$ cat config.mk
export PLATFORM = ihp-sg13g2
export DESIGN_NAME = l2_line_arbiter
export DESIGN_NICKNAME = d
export VERILOG_FILES = /design/src/rtl/arb_pkg.sv /design/src/rtl/arb_grant_sel.sv /design/src/rtl/l2_line_arbiter.sv
export SDC_FILE = /design/constraint.sdc
export NUM_CORES = 1
export LEC_CHECK = 0
export BUFFER_PORTS_ARGS = -buffer_cell sg13g2_buf_2
export CAP_MARGIN = 30
export CORE_AREA = 25 25 542 545
export CTS_CLUSTER_SIZE = 6
export DETAILED_ROUTE_END_ITERATION = 10
export DIE_AREA = 0 0 567 570
export PLACE_DENSITY = 0.33
export SETUP_SLACK_MARGIN = 0.3
export SYNTH_ARGS = -nofsm -noshare
export SYNTH_HDL_FRONTEND = slang
export SYNTH_SLANG_ARGS = --single-unit
$ cat constraint.sdc
create_clock -name clk -period 1.1 [get_ports clk]
set_clock_uncertainty 0.05 [all_clocks]
set_input_delay 0 -clock clk [delete_from_list [all_inputs] [get_ports clk]]
set_output_delay 0 -clock clk [all_outputs]
set_load 0.02 [all_outputs]
$ cat src/rtl/arb_pkg.sv
// Shared types and widths for the L2 line arbiter.
package arb_pkg;

  localparam int LINE_W = 256;
  localparam int ADDR_W = 32;

  typedef enum logic [1:0] {
    IDLE    = 2'd0,
    SERVE_A = 2'd1,
    SERVE_B = 2'd2
  } arb_state_t;

  typedef enum logic {
    PORT_A = 1'b0,
    PORT_B = 1'b1
  } arb_port_t;

endpackage

$ cat src/rtl/arb_grant_sel.sv
// Combinational winner select: a lone requester wins; on a conflict the port
// that was not granted last wins (a pointer tied to PORT_A gives B priority).
module arb_grant_sel
  import arb_pkg::*;
(
  input  logic      req_a,
  input  logic      req_b,
  input  arb_port_t last_grant,
  output arb_port_t winner
);

  always_comb begin
    winner = PORT_B;
    if (req_a && !req_b) begin
      winner = PORT_A;
    end else if (req_a && req_b && (last_grant == PORT_B)) begin
      winner = PORT_A;
    end
  end

endmodule

$ cat src/rtl/l2_line_arbiter.sv
// Two-port line arbiter (I-side A, D-side B) onto one L2 request port.
// Define ARB_ROUND_ROBIN_EN for round-robin conflict resolution; default is B over A.
//
// state   | meaning
// IDLE    | no downstream command outstanding, may grant
// SERVE_A | port A command on mem_*, waiting for mem_resp
// SERVE_B | port B command on mem_*, waiting for mem_resp
module l2_line_arbiter
  import arb_pkg::*;
(
  input  logic              clk,
  input  logic              rst_n,
  input  logic              a_read,
  input  logic              a_write,
  input  logic [ADDR_W-1:0] a_address,
  input  logic [LINE_W-1:0] a_wdata,
  output logic              a_resp,
  output logic [LINE_W-1:0] a_rdata,
  input  logic              b_read,
  input  logic              b_write,
  input  logic [ADDR_W-1:0] b_address,
  input  logic [LINE_W-1:0] b_wdata,
  output logic              b_resp,
  output logic [LINE_W-1:0] b_rdata,
  output logic              mem_read,
  output logic              mem_write,
  output logic [ADDR_W-1:0] mem_address,
  output logic [LINE_W-1:0] mem_wdata,
  input  logic              mem_resp,
  input  logic [LINE_W-1:0] mem_rdata,
  output logic              busy
);

  arb_state_t state_q, state_d;
  arb_port_t  winner, last_q;
  logic       req_a, req_b, grant;

  assign req_a = a_read | a_write;
  assign req_b = b_read | b_write;
  assign grant = (state_q == IDLE) && (req_a || req_b);

  arb_grant_sel u_grant_sel (
    .req_a      (req_a),
    .req_b      (req_b),
    .last_grant (last_q),
    .winner     (winner)
  );

`ifdef ARB_ROUND_ROBIN_EN
  always_ff @(posedge clk or negedge rst_n) begin
    if (!rst_n) begin
      last_q <= PORT_A;
    end else if (grant) begin
      last_q <= winner;
    end
  end
`else
  assign last_q = PORT_A;
`endif

  always_ff @(posedge clk or negedge rst_n) begin
    if (!rst_n) begin
      state_q <= IDLE;
    end else begin
      state_q <= state_d;
    end
  end

  always_comb begin
    state_d = state_q;
    case (state_q)
      IDLE:    if (grant) state_d = (winner == PORT_A) ? SERVE_A : SERVE_B;
      SERVE_A: if (mem_resp) state_d = IDLE;
      SERVE_B: if (mem_resp) state_d = IDLE;
      default: state_d = IDLE;
    endcase
  end

  // Command registers load only on a grant, so they are frozen during SERVE.
  // Read together with write is taken as a write.
  always_ff @(posedge clk or negedge rst_n) begin
    if (!rst_n) begin
      mem_read    <= 1'b0;
      mem_write   <= 1'b0;
      mem_address <= '0;
      mem_wdata   <= '0;
    end else if (grant) begin
      if (winner == PORT_A) begin
        mem_read    <= a_read & ~a_write;
        mem_write   <= a_write;
        mem_address <= a_address;
        mem_wdata   <= a_wdata;
      end else begin
        mem_read    <= b_read & ~b_write;
        mem_write   <= b_write;
        mem_address <= b_address;
        mem_wdata   <= b_wdata;
      end
    end else if ((state_q != IDLE) && mem_resp) begin
      mem_read  <= 1'b0;
      mem_write <= 1'b0;
    end
  end

  always_comb begin
    busy    = (state_q == SERVE_A) || (state_q == SERVE_B);
    a_resp  = (state_q == SERVE_A) && mem_resp;
    b_resp  = (state_q == SERVE_B) && mem_resp;
    a_rdata = mem_rdata;
    b_rdata = mem_rdata;
  end

endmodule
==> results of run 1 <==
[tightest hold or removal path, cell delays in order]
cell    delay [ns]
buf_2         0.07
nor2_1        0.08
buf_8         0.11
nor4_2        0.09
nor3_1        0.05
[sequential cells by signal (all words and copies together), names as in the netlist]
name         count
mem_read         1
mem_address     32
mem_write        1
mem_wdata      256
state_q          2
[cell type report]
class / instances / area [um2] / area share (%)
Inverter: 1 / 5.443 / 0.008521
Antenna cell: 7 / 38.10 / 0.05965
Clock inverter: 1 / 7.258 / 0.01136
Clock buffer: 65 / 2948 / 4.615
Multi-Input combinational cell: 1178 / 15670 / 24.52
Sequential cell: 292 / 14300 / 22.39
Timing Repair Buffer: 2319 / 30910 / 48.39
[synth_stat cells]
cell type	number	area, um2
nor3_1	576	5225
buf_1	547	3970
dfrbpq_1	292	14300
a21oi_1	290	2631
nor4_1	268	2918
buf_2	83	753.0
buf_8	61	1439
buf_4	43	624.2
nor4_2	20	435.5
buf_16	6	272.2
nor2_1	6	43.55
nand2b_1	4	36.29
or2_1	3	27.22
o21ai_1	2	18.14
a21o_1	1	12.70
a22oi_1	1	10.85
and2_1	1	9.072
inv_1	1	5.443
nand2_1	1	7.258
nand3b_1	1	12.70
nor2b_1	1	9.072
or3_1	1	12.70
or4_1	1	14.52
xor2_1	1	14.52
[kinds of logic (layout without fill, tap and decap cells)]
logic type / after synthesis / after routing
XOR/XNOR: 1 / 1
AND/OR/NAND/NOR: 883 / 883
other: 0 / 7
AO/OA/AOI/OAI: 294 / 294
buffers and inverters: 741 / 2386
flip-flops: 292 / 292
[power groups by stage]
stage                     sequential [W]  combinational (W)  clock, W
final                             0.0205             0.0198    0.0131
after global routing              0.0208             0.0211    0.0138
after detailed placement          0.0206             0.0154         0
after global placement            0.0206             0.0155         0
after floorplan                   0.0220            0.00645         0
after CTS                         0.0205             0.0186    0.0132
[stage by stage]
stage          util (%)  hold slack (ns)  power [W]
2_1_floorplan         -          0.04140    0.02842
3_3_place_gp      16.15         -0.04989    0.03609
3_5_place_dp      16.17         -0.04989    0.03595
4_1_cts           21.72          -0.2231    0.05236
5_1_grt           23.88          0.01837    0.05573
6_report          23.88          0.07181    0.05338
[layer usage]
layer	share of wire (%)	track usage, %	wire (um)
Metal2	42	15.18	92690
Metal5	0.84	0.3048	1835
Metal3	55	16.90	121800
Metal4	1.5	0.2353	3207
[final timing paths]
| check | start | end | slack, ns | cells after the start |
|---|---|---|---|---|
| max reg2reg | state_q[1]$_DFFE_PN0P_ | mem_wdata[232]$_DFFE_PN0P_ | -0.12 | 8 |
| min | a_read | mem_wdata[213]$_DFFE_PN0P_ | 0.07 | 5 |
| max | state_q[1]$_DFFE_PN0P_ | mem_wdata[232]$_DFFE_PN0P_ | -0.12 | 8 |
| min reg2reg | mem_wdata[177]$_DFFE_PN0P_ | mem_wdata[177]$_DFFE_PN0P_ | 0.23 | 2 |
| min in group asynchronous | rst_n | mem_address[21]$_DFFE_PN0P_ | 0.08 | 3 |
| max in group asynchronous | rst_n | mem_wdata[90]$_DFFE_PN0P_ | 0.16 | 5 |
[cells in the final DEF, fill, tap and decap left out, types with 4 or more instances in the layout]
| master | synthesis | layout |
|---|---|---|
| a21oi_1 | 290 | 260 |
| a21oi_2 | 0 | 30 |
| antennanp | 0 | 7 |
| buf_1 | 547 | 155 |
| buf_16 | 6 | 100 |
| buf_2 | 83 | 1032 |
| buf_4 | 43 | 103 |
| buf_8 | 61 | 153 |
| dfrbpq_1 | 292 | 292 |
| dlygate4sd3_1 | 0 | 841 |
| nand2b_1 | 4 | 4 |
| nor2_1 | 6 | 4 |
| nor3_1 | 576 | 253 |
| nor3_2 | 0 | 323 |
| nor4_1 | 268 | 111 |
| nor4_2 | 20 | 177 |
[what timing repair did]
action,4_1_cts,5_1_grt
endpoints found under the setup margin,412,568
hold buffers,603,238
hold endpoints to repair,819,241
gates resized for setup,217,233
setup buffers,7,5
pin swaps,35,72
==> metrics, run 1 <==
status=finished with violations; failing checks=setup timing; dpl cell area=around 43000 um2; core box area=about 270000 um2; DIE WIDTH=567 um; pwr/cell area=about 840 nW/um2; Critical Path Sink Type=register; total congestion overflow=0; most frequent CP cell=buf_16; max-fanout violation count=0; syn avg cell area=around 15 um2; die span in y=570 um; Worst EP arrival=between 1 and 1.5 ns; WP data required=roughly 1.3 ns; GRT Resource Usage Total=roughly 8%; Max VDD drop=between 20 and 25 mV; CTS tree=built; Worst setup SP type=register; tap cells=0; Initial Util=roughly an eighth; Synth Instances=around 2200; post-DR wirelength/cell=about 57 um; Post-Syn Nets=between 3000 and 4000; Warnings, synthesis=1; Setup TNS=-10.57 ns; slew of the pin with the lowest slew margin=0.3905 ns; CTS buffer count=between 50 and 60; Hold Path Class=in2reg; share of layout cells above drive strength 1=49.87%; critical path's largest stage delay=approximately 0.18 ns; Setup WS pre-CTS=-0.7846 ns; RSZ-0062 raised after global routing=true; Compound-Gate Fraction of Synth Area=under 10%; drt pass-1 iters=5; worst-path fanout max=8; mux cell area share after synthesis=0%; FMAX=a little over 800 MHz; minimum clock period=roughly 1.2 ns; # nets final=between 4000 and 5000; Sequential Power Share=38.4%; delay-heaviest family, CP=buffers and inverters; Net Sw Frac=32.19%; Clock power frac=about a quarter; XOR/XNOR share of the synthesized area=less than 1%; largest family of logic cells by synthesized area=simple AND/OR/NAND/NOR gates; final slew viol count=0; Int Power=0.03619 W; drt drc=0; pin count of the biggest net entering global routing=9; Skew-Pair Late Insertion Delay=approximately 0.33 ns; Tcrit/Tclk final=110.6%; dpl cells=2938; H-tree level count=3; Site Rows=137; RePlAce Congestion=about 0.66; Combinational Power Share=a little under two fifths; via count=roughly 24000; Crit Path Class=reg2reg; setup ws final=-0.1168 ns; Syn Std Cell Area=approximately 33000 um2; register area share after synthesis=43.60%; CP cell instances=or2_2 > buf_8 > buf_16 > buf_16 > buf_4 > buf_2 > nor4_2 > nor3_1; Final Hold Vio Count=0; Routed WL=around 220000 um; global-route wire length before repair=275300 um; Via density=~6.1; Setup-failing EPs final=approximately 250; I/O Pins=1644; FF+latch count, synth=around 300; synthesis-to-layout area growth=94.72%; fillers=approximately 18000; post-detail-place hpwl=around 170000 um; Yosys cell types=24; final non-filler cell total=~3900; Bufs and invs on worst path=5; leakage power=approximately 13000 nW; Die Area=323200 um2; clock sinks=roughly 290; antenna violations before repair=22; number of routed nets with antenna violations=0; Initial DRC Count=roughly 1200; CTS Root Cell=buf_16; vias in the first global route=between 20000 and 30000; max-capacitance violation count=0; fin area=~64000 um2; Clock Path Buffers=3; clock-pin transition on the worst setup and hold timing paths=~0.030 ns; Slowest cell on crit path=dfrbpq_1; Rel. slew slack=84.43%; Psw=~0.017 W; PortBufs=between 800 and 900; post-synthesis simple-gate area fraction=about a quarter
(Power assumes the default switching activity.)
==> inputs of run 2 (changes only) <==
==> constraint.sdc (replaced) <==
create_clock -name clk -period 1.1 [get_ports clk]
set_clock_uncertainty 0.05 [all_clocks]
set_input_delay 0.22 -clock clk [delete_from_list [all_inputs] [get_ports clk]]
set_output_delay 0.22 -clock clk [all_outputs]
set_load 0.02 [all_outputs]
==> metrics, run 2 (synthesized netlist as in run 1, its figures left out) <==
status=finished with violations (unchanged); failing checks=setup timing (unchanged); critical path's largest stage delay=0.24 ns (was 0.18 ns); FMAX=745.3 MHz (was 821.9 MHz); setup ws final=-0.2417 ns (was -0.1168 ns); Combinational Power Share=38.3% (was 37.1%); Site Rows=137 (unchanged); Clock Path Buffers=3 (unchanged); Psw=0.01650 W (was 0.01718 W); R2R cell count=9 (was 8); drt pass-1 iters=4 (was 5); total congestion overflow=0 (unchanged); number of routed nets with antenna violations=0 (unchanged); Metal4 wire length=2219 um (was 3207 um); max-fanout violation count=0 (unchanged); CTS tree=built (unchanged); post-DR wirelength/cell=61.14 um (was 56.83 um); Setup-failing EPs final=292 (was 246); PortBufs=875 (unchanged); share of layout cells above drive strength 1=66.21% (was 49.87%); Critical Path Sink=mem_wdata[236]$_DFFE_PN0P_ (was mem_wdata[232]$_DFFE_PN0P_); slew of the pin with the lowest slew margin=0.3150 ns (was 0.3905 ns); wl on Metal2=75060 um (was 92690 um); Slowest cell on crit path=nor4_2 (was dfrbpq_1); commonest non-fill, non-tap cell in the layout=buf_2 (unchanged); Via density=6.292 (was 6.092); Worst EP arrival=1.49 ns (was 1.36 ns); Setup WS pre-CTS=-0.5629 ns (was -0.7846 ns); CP cell instances=or2_1 > buf_2 > buf_8 > buf_16 > buf_16 > buf_16 > nor4_2 > buf_2 > nor3_2 (was or2_2 > buf_8 > buf_16 > buf_16 > buf_4 > buf_2 > nor4_2 > nor3_1); die span in y=570 um (unchanged); Tcrit/Tclk final=122.0% (was 110.6%); fillers=18660 (was 18340); pwr/cell area=929.6 nW/um2 (was 835.6 nW/um2); antenna violations before repair=2 (was 22); Reg2Reg Setup Slack=-0.24 ns (was -0.12 ns); global-route wire length before repair=252200 um (was 275300 um); CTS Root Cell=buf_16 (unchanged); Core Util, Final=21.72% (was 23.88%); Critical Path Sink Type=register (unchanged); CP startpoint=state_q[0]$_DFFE_PN0P_ (was state_q[1]$_DFFE_PN0P_); max-capacitance violation count=0 (unchanged); core box area=267500 um2 (unchanged); RePlAce Congestion=0.6494 (was 0.6605); clock-pin transition on the worst setup and hold timing paths=0.03 ns (about the same); Initial DRC Count=981 (was 1227); Initial Util=12.27% (unchanged); reg2reg start=state_q[0]$_DFFE_PN0P_ (was state_q[1]$_DFFE_PN0P_); Max VDD drop=19.47 mV (was 24.30 mV); GRT Resource Usage Total=7.570% (was 8.228%); wire length on Metal3=115300 um (was 121800 um); Reg with most FFs=mem_wdata (unchanged); diode count=0 (was 7); Clock power frac=23.9% (was 24.5%); Hold Path Class=in2reg (unchanged); registers with the most flip-flops=mem_wdata: 256 flops, mem_address: 32 flops, state_q: 2 flops (unchanged); critical path depth=9 (was 8); Net Sw Frac=30.56% (was 32.19%); Routed WL=199200 um (was 219500 um); I/O Pins=1644 (unchanged); uppermost layer routed=Metal5 (unchanged); pin count of the biggest net entering global routing=9 (unchanged); synthesis-to-layout area growth=77.04% (was 94.72%); worst reg2reg path endpoint=mem_wdata[236]$_DFFE_PN0P_ (was mem_wdata[232]$_DFFE_PN0P_); leakage power=13630 nW (was 13370 nW); most frequent CP cell=buf_16 (unchanged); Skew-Pair Late Insertion Delay=0.31 ns (was 0.33 ns); Bufs and invs on worst path=6 (was 5); Crit Path Class=reg2reg (unchanged); # nets final=4090 (was 4689); Int Power=0.03748 W (was 0.03619 W); H-tree level count=3 (unchanged); RSZ-0062 raised after global routing=true (unchanged); post-detail-place hpwl=169800 um (was 171000 um); most frequent cells in the layout=1019 x buf_2, 381 x nor3_2, 290 x dfrbpq_1 (was 1032 x buf_2, 841 x dlygate4sd3_1, 323 x nor3_2); tap cells=0 (unchanged); WP data required=1.24 ns (was 1.25 ns); Die Area=323200 um2 (unchanged); via count=20500 (was 23540); vias in the first global route=23450 (was 25120); Sequential Power Share=37.9% (was 38.4%); minimum clock period=1.342 ns (was 1.217 ns); worst-path fanout max=8 (unchanged); Worst setup SP type=register (unchanged); fin area=58080 um2 (was 63880 um2); CTS buffer count=58 (unchanged); clock sinks=292 (unchanged); Final Hold Vio Count=0 (unchanged); Rel. slew slack=87.44% (was 84.43%); DIE WIDTH=567 um (unchanged); final slew viol count=0 (unchanged); delay-heaviest family, CP=buffers and inverters (unchanged); dpl cell area=43900 um2 (was 43260 um2); max reg flops=256 (unchanged); drt drc=0 (unchanged)
## run 2: changes by cell type in the layout (fill, tap and decap cells not counted), moves of 6 or more
| cell | before | now |
|---|---|---|
| dlygate4sd3_1 | 841 | 159 |
| buf_1 | 155 | 181 |
| nor4_1 | 111 | 35 |
| nor3_2 | 323 | 381 |
| a21oi_1 | 260 | 218 |
| nor3_1 | 253 | 195 |
| nor4_2 | 177 | 253 |
| a21oi_2 | 30 | 72 |
| buf_8 | 153 | 159 |
| buf_4 | 103 | 78 |
| antennanp | 7 | 0 |
| buf_16 | 100 | 189 |
| buf_2 | 1032 | 1019 |
## run 2: layout make-up
cell class	instances	area, um2	area share (%)
timing repair buffer	1720	23660	40.74
multi-input combinational	1178	17150	29.52
sequential	292	14310	24.64
clock buffer	65	2948	5.076
clock inverter	2	10.89	0.01874
inverter	1	5.443	0.009372
## run 2: worst min-delay path by stage
stage | start | end | depth (start not counted)
after floorplan | state_q[0]$_DFFE_PN0P_ | state_q[1]$_DFFE_PN0P_ | 2
after global placement | mem_wdata[230]$_DFFE_PN0P_ | mem_wdata[230]$_DFFE_PN0P_ | 2
after detailed placement | mem_wdata[45]$_DFFE_PN0P_ | mem_wdata[45]$_DFFE_PN0P_ | 2
after CTS | b_address[20] | mem_address[20]$_DFFE_PN0P_ | 3
after global routing | b_wdata[182] | mem_wdata[182]$_DFFE_PN0P_ | 3
final | a_wdata[170] | mem_wdata[170]$_DFFE_PN0P_ | 3
## run 2: layer usage
layer / global-route usage [%] / up-vias
Metal1: - / 9828
Metal2: 12.46 / 10180
Metal3: 16.11 / 397
Metal4: 0.2150 / 90
Metal5: 0.9582 / -
## run 2: metrics by stage
step / hold slack, ns / total power [W] / TNS [ns] / cells
after floorplan: 0.2649 / 0.02849 / 0 / 2211
after CTS: 0.00005623 / 0.05152 / -33.07 / 3196
after global placement: 0.2318 / 0.03631 / -101.42 / 2930
final: 0.08529 / 0.05399 / -39.55 / 3258
after detailed placement: 0.2316 / 0.03612 / -95.15 / 2933
after global routing: 0.0008069 / 0.05642 / -65.37 / 3258
## run 2: what timing repair did
action,4_1_cts,5_1_grt
endpoints found under the setup margin,585,585
endpoints found under the hold margin,98,6
hold buffers,153,6
pin swaps,138,182
gates resized for setup,381,408
setup buffers,43,56
## run 2: power by group through the flow
stage	sequential (W)	clock [W]	combinational, W
after floorplan	0.0220	0	0.00653
after global placement	0.0205	0	0.0158
after detailed placement	0.0204	0	0.0157
after CTS	0.0204	0.0130	0.0181
after global routing	0.0208	0.0135	0.0221
final	0.0204	0.0129	0.0207
## run 2: worst reg2reg max path: cells and delay by family, from the launching register on
family        cells  stage delay (ns)
flops             1             0.19
simple gates      3             0.40
buf+inv           6             0.59
==> inputs of run 3 (changes only) <==
--- a/config.mk
+++ b/config.mk
@@ -12,7 +12,6 @@
 export DETAILED_ROUTE_END_ITERATION = 10
 export DIE_AREA = 0 0 567 570
 export PLACE_DENSITY = 0.33
-export SETUP_SLACK_MARGIN = 0.3
 export SYNTH_ARGS = -nofsm -noshare
 export SYNTH_HDL_FRONTEND = slang
 export SYNTH_SLANG_ARGS = --single-unit
==> metrics, run 3 (synthesized netlist as in run 1, its figures left out) <==
status=finished with violations (unchanged); failing checks=setup timing (unchanged); post-DR wirelength/cell=63.85 um (was 61.14 um); pin count of the biggest net entering global routing=9 (unchanged); Worst setup SP type=register (unchanged); final slew viol count=0 (unchanged); global-route wire length before repair=265400 um (was 252200 um); DIE WIDTH=567 um (unchanged); drt drc=0 (unchanged); I/O Pins=1644 (unchanged); PortBufs=875 (unchanged); commonest non-fill, non-tap cell in the layout=buf_2 (unchanged); max-capacitance violation count=0 (unchanged); RePlAce Congestion=0.6258 (was 0.6494); Slowest cell on crit path=nor4_1 (was nor4_2); dpl cell area=41370 um2 (was 43900 um2); Via density=6.472 (was 6.292); Critical Path Sink Type=register (unchanged); CP cell instances=or2_2 > buf_4 > buf_8 > buf_16 > buf_16 > buf_8 > buf_8 > nor4_1 > nor3_1 (was or2_1 > buf_2 > buf_8 > buf_16 > buf_16 > buf_16 > nor4_2 > buf_2 > nor3_2); FMAX=784.7 MHz (was 745.3 MHz); Reg with most FFs=mem_wdata (unchanged); most frequent cells in the layout=991 x buf_2, 326 x nor3_1, 290 x dfrbpq_1 (was 1019 x buf_2, 381 x nor3_2, 290 x dfrbpq_1); Max VDD drop=14.28 mV (was 19.47 mV); WP data required=1.24 ns (about the same); diode count=0 (unchanged); wire length on Metal3=88380 um (was 115300 um); CTS buffer count=58 (unchanged); minimum clock period=1.274 ns (was 1.342 ns); die span in y=570 um (unchanged); Bufs and invs on worst path=6 (unchanged); max-fanout violation count=0 (unchanged); Rel. slew slack=87.93% (was 87.44%); Die Area=323200 um2 (unchanged); Initial Util=12.27% (unchanged); total congestion overflow=0 (unchanged); RSZ-0062 raised after global routing=true (unchanged); Skew-Pair Late Insertion Delay=0.31 ns (about the same); antenna violations before repair=3 (was 2); Final Hold Vio Count=0 (unchanged); drt pass-1 iters=6 (was 4); Clock Path Buffers=3 (unchanged); clock sinks=292 (unchanged); leakage power=13710 nW (was 13630 nW); Crit Path Class=reg2reg (unchanged); max reg flops=256 (unchanged); Tcrit/Tclk final=115.9% (was 122.0%); setup ws final=-0.1744 ns (was -0.2417 ns); vias in the first global route=22830 (was 23450); CTS Root Cell=buf_16 (unchanged); Worst EP arrival=1.42 ns (was 1.49 ns); most frequent CP cell=buf_8 (was buf_16); wl on Metal2=101300 um (was 75060 um); Setup TNS=-24.62 ns (was -39.55 ns); delay-heaviest family, CP=buffers and inverters (unchanged); Metal4 wire length=18350 um (was 2219 um); share of layout cells above drive strength 1=59.04% (was 66.21%); registers with the most flip-flops=mem_wdata: 256 flops, mem_address: 32 flops, state_q: 2 flops (unchanged); # nets final=4112 (was 4090); fillers=18900 (was 18660); Hold Path Class=in2reg (unchanged); Routed WL=209400 um (was 199200 um); synthesis-to-layout area growth=70.67% (was 77.04%); via count=21220 (was 20500); slew of the pin with the lowest slew margin=0.3026 ns (was 0.3150 ns); CTS tree=built (unchanged); critical path's largest stage delay=0.21 ns (was 0.24 ns); GRT Resource Usage Total=8.006% (was 7.570%); Initial DRC Count=1235 (was 981); number of routed nets with antenna violations=0 (unchanged); core box area=267500 um2 (unchanged); fin area=55990 um2 (was 58080 um2); worst-path fanout max=7 (was 8); tap cells=0 (unchanged); pwr/cell area=928.5 nW/um2 (was 929.6 nW/um2); H-tree level count=3 (unchanged); clock-pin transition on the worst setup and hold timing paths=0.02 ns (was 0.03 ns); Core Util, Final=20.93% (was 21.72%); Site Rows=137 (unchanged); Setup-failing EPs final=288 (was 292); post-detail-place hpwl=176900 um (was 169800 um)
## run 3: cell count changes in the layout (fill, tap and decap cells not counted), moves of 69 or more
cell           before  now
nor3_1            195  326
nor3_2            381  250
dlygate4sd3_1     159  248
nor4_1             35  104
nor4_2            253  184
## run 3: final timing paths
check,start,to,slack [ns],cells after the start
max in group asynchronous,rst_n,mem_wdata[226]$_DFFE_PN0P_,0.28,5
max,state_q[0]$_DFFE_PN0P_,mem_address[13]$_DFFE_PN0P_,-0.17,9
max reg2reg,state_q[0]$_DFFE_PN0P_,mem_address[13]$_DFFE_PN0P_,-0.17,9
min in group asynchronous,rst_n,mem_wdata[57]$_DFFE_PN0P_,0.18,2
min reg2reg,mem_wdata[232]$_DFFE_PN0P_,mem_wdata[232]$_DFFE_PN0P_,0.23,2
min,b_wdata[186],mem_wdata[186]$_DFFE_PN0P_,0.09,3
## run 3: report_power, final
| part | total (W) | internal (W) | switching (W) |
|---|---|---|---|
| combinational | 0.0187 | 0.00882 | 0.00988 |
| clock | 0.0129 | 0.00857 | 0.00431 |
| sequential | 0.0204 | 0.0188 | 0.00153 |
## run 3: metal layers
| layer | vias to the layer above | share of wire (%) | track usage [%] |
|---|---|---|---|
| Metal1 | 9894 | - | - |
| Metal2 | 10440 | 48 | 17.57 |
| Metal3 | 852 | 42 | 12.25 |
| Metal4 | 40 | 8.8 | 2.737 |
| Metal5 | - | 0.64 | 0.1639 |
## run 3: cell type report
cell class	instances	area [um2]	share of cell area, %
repair buffers	1742	22970	41.03
clock buffers	65	2948	5.266
inverters	1	5.443	0.009722
clock inverters	1	7.258	0.01296
multi-input cells	1178	15750	28.13
flip-flops and latches	292	14310	25.56
## run 3: through the flow
stage               setup slack (ns)  std cells  total power, W  hold WS, ns
floorplan                    0.06621       2211         0.02756       0.2650
detailed placement           -0.6629       2937         0.03478       0.2311
global placement             -0.5026       2926         0.03495       0.2275
CTS                          -0.1962       3256         0.05126    0.0002267
finish                       -0.1744       3279         0.05198      0.08864
global route                 -0.2477       3279         0.05420    0.0002554
## run 3: worst register-to-register path: cells and delay by family, from the launching register on
kind,cells,stage delay (ns)
buffers and inverters,6,0.49
and+or+nand+nor,3,0.44
DFF,1,0.18
## run 3: repair_timing
action	4_1_cts	5_1_grt
setup endpoints to repair	300	311
hold buffers	230	18
resized for setup	551	287
pin swaps	163	113
endpoints found under the hold margin	151	18
setup buffers	38	10
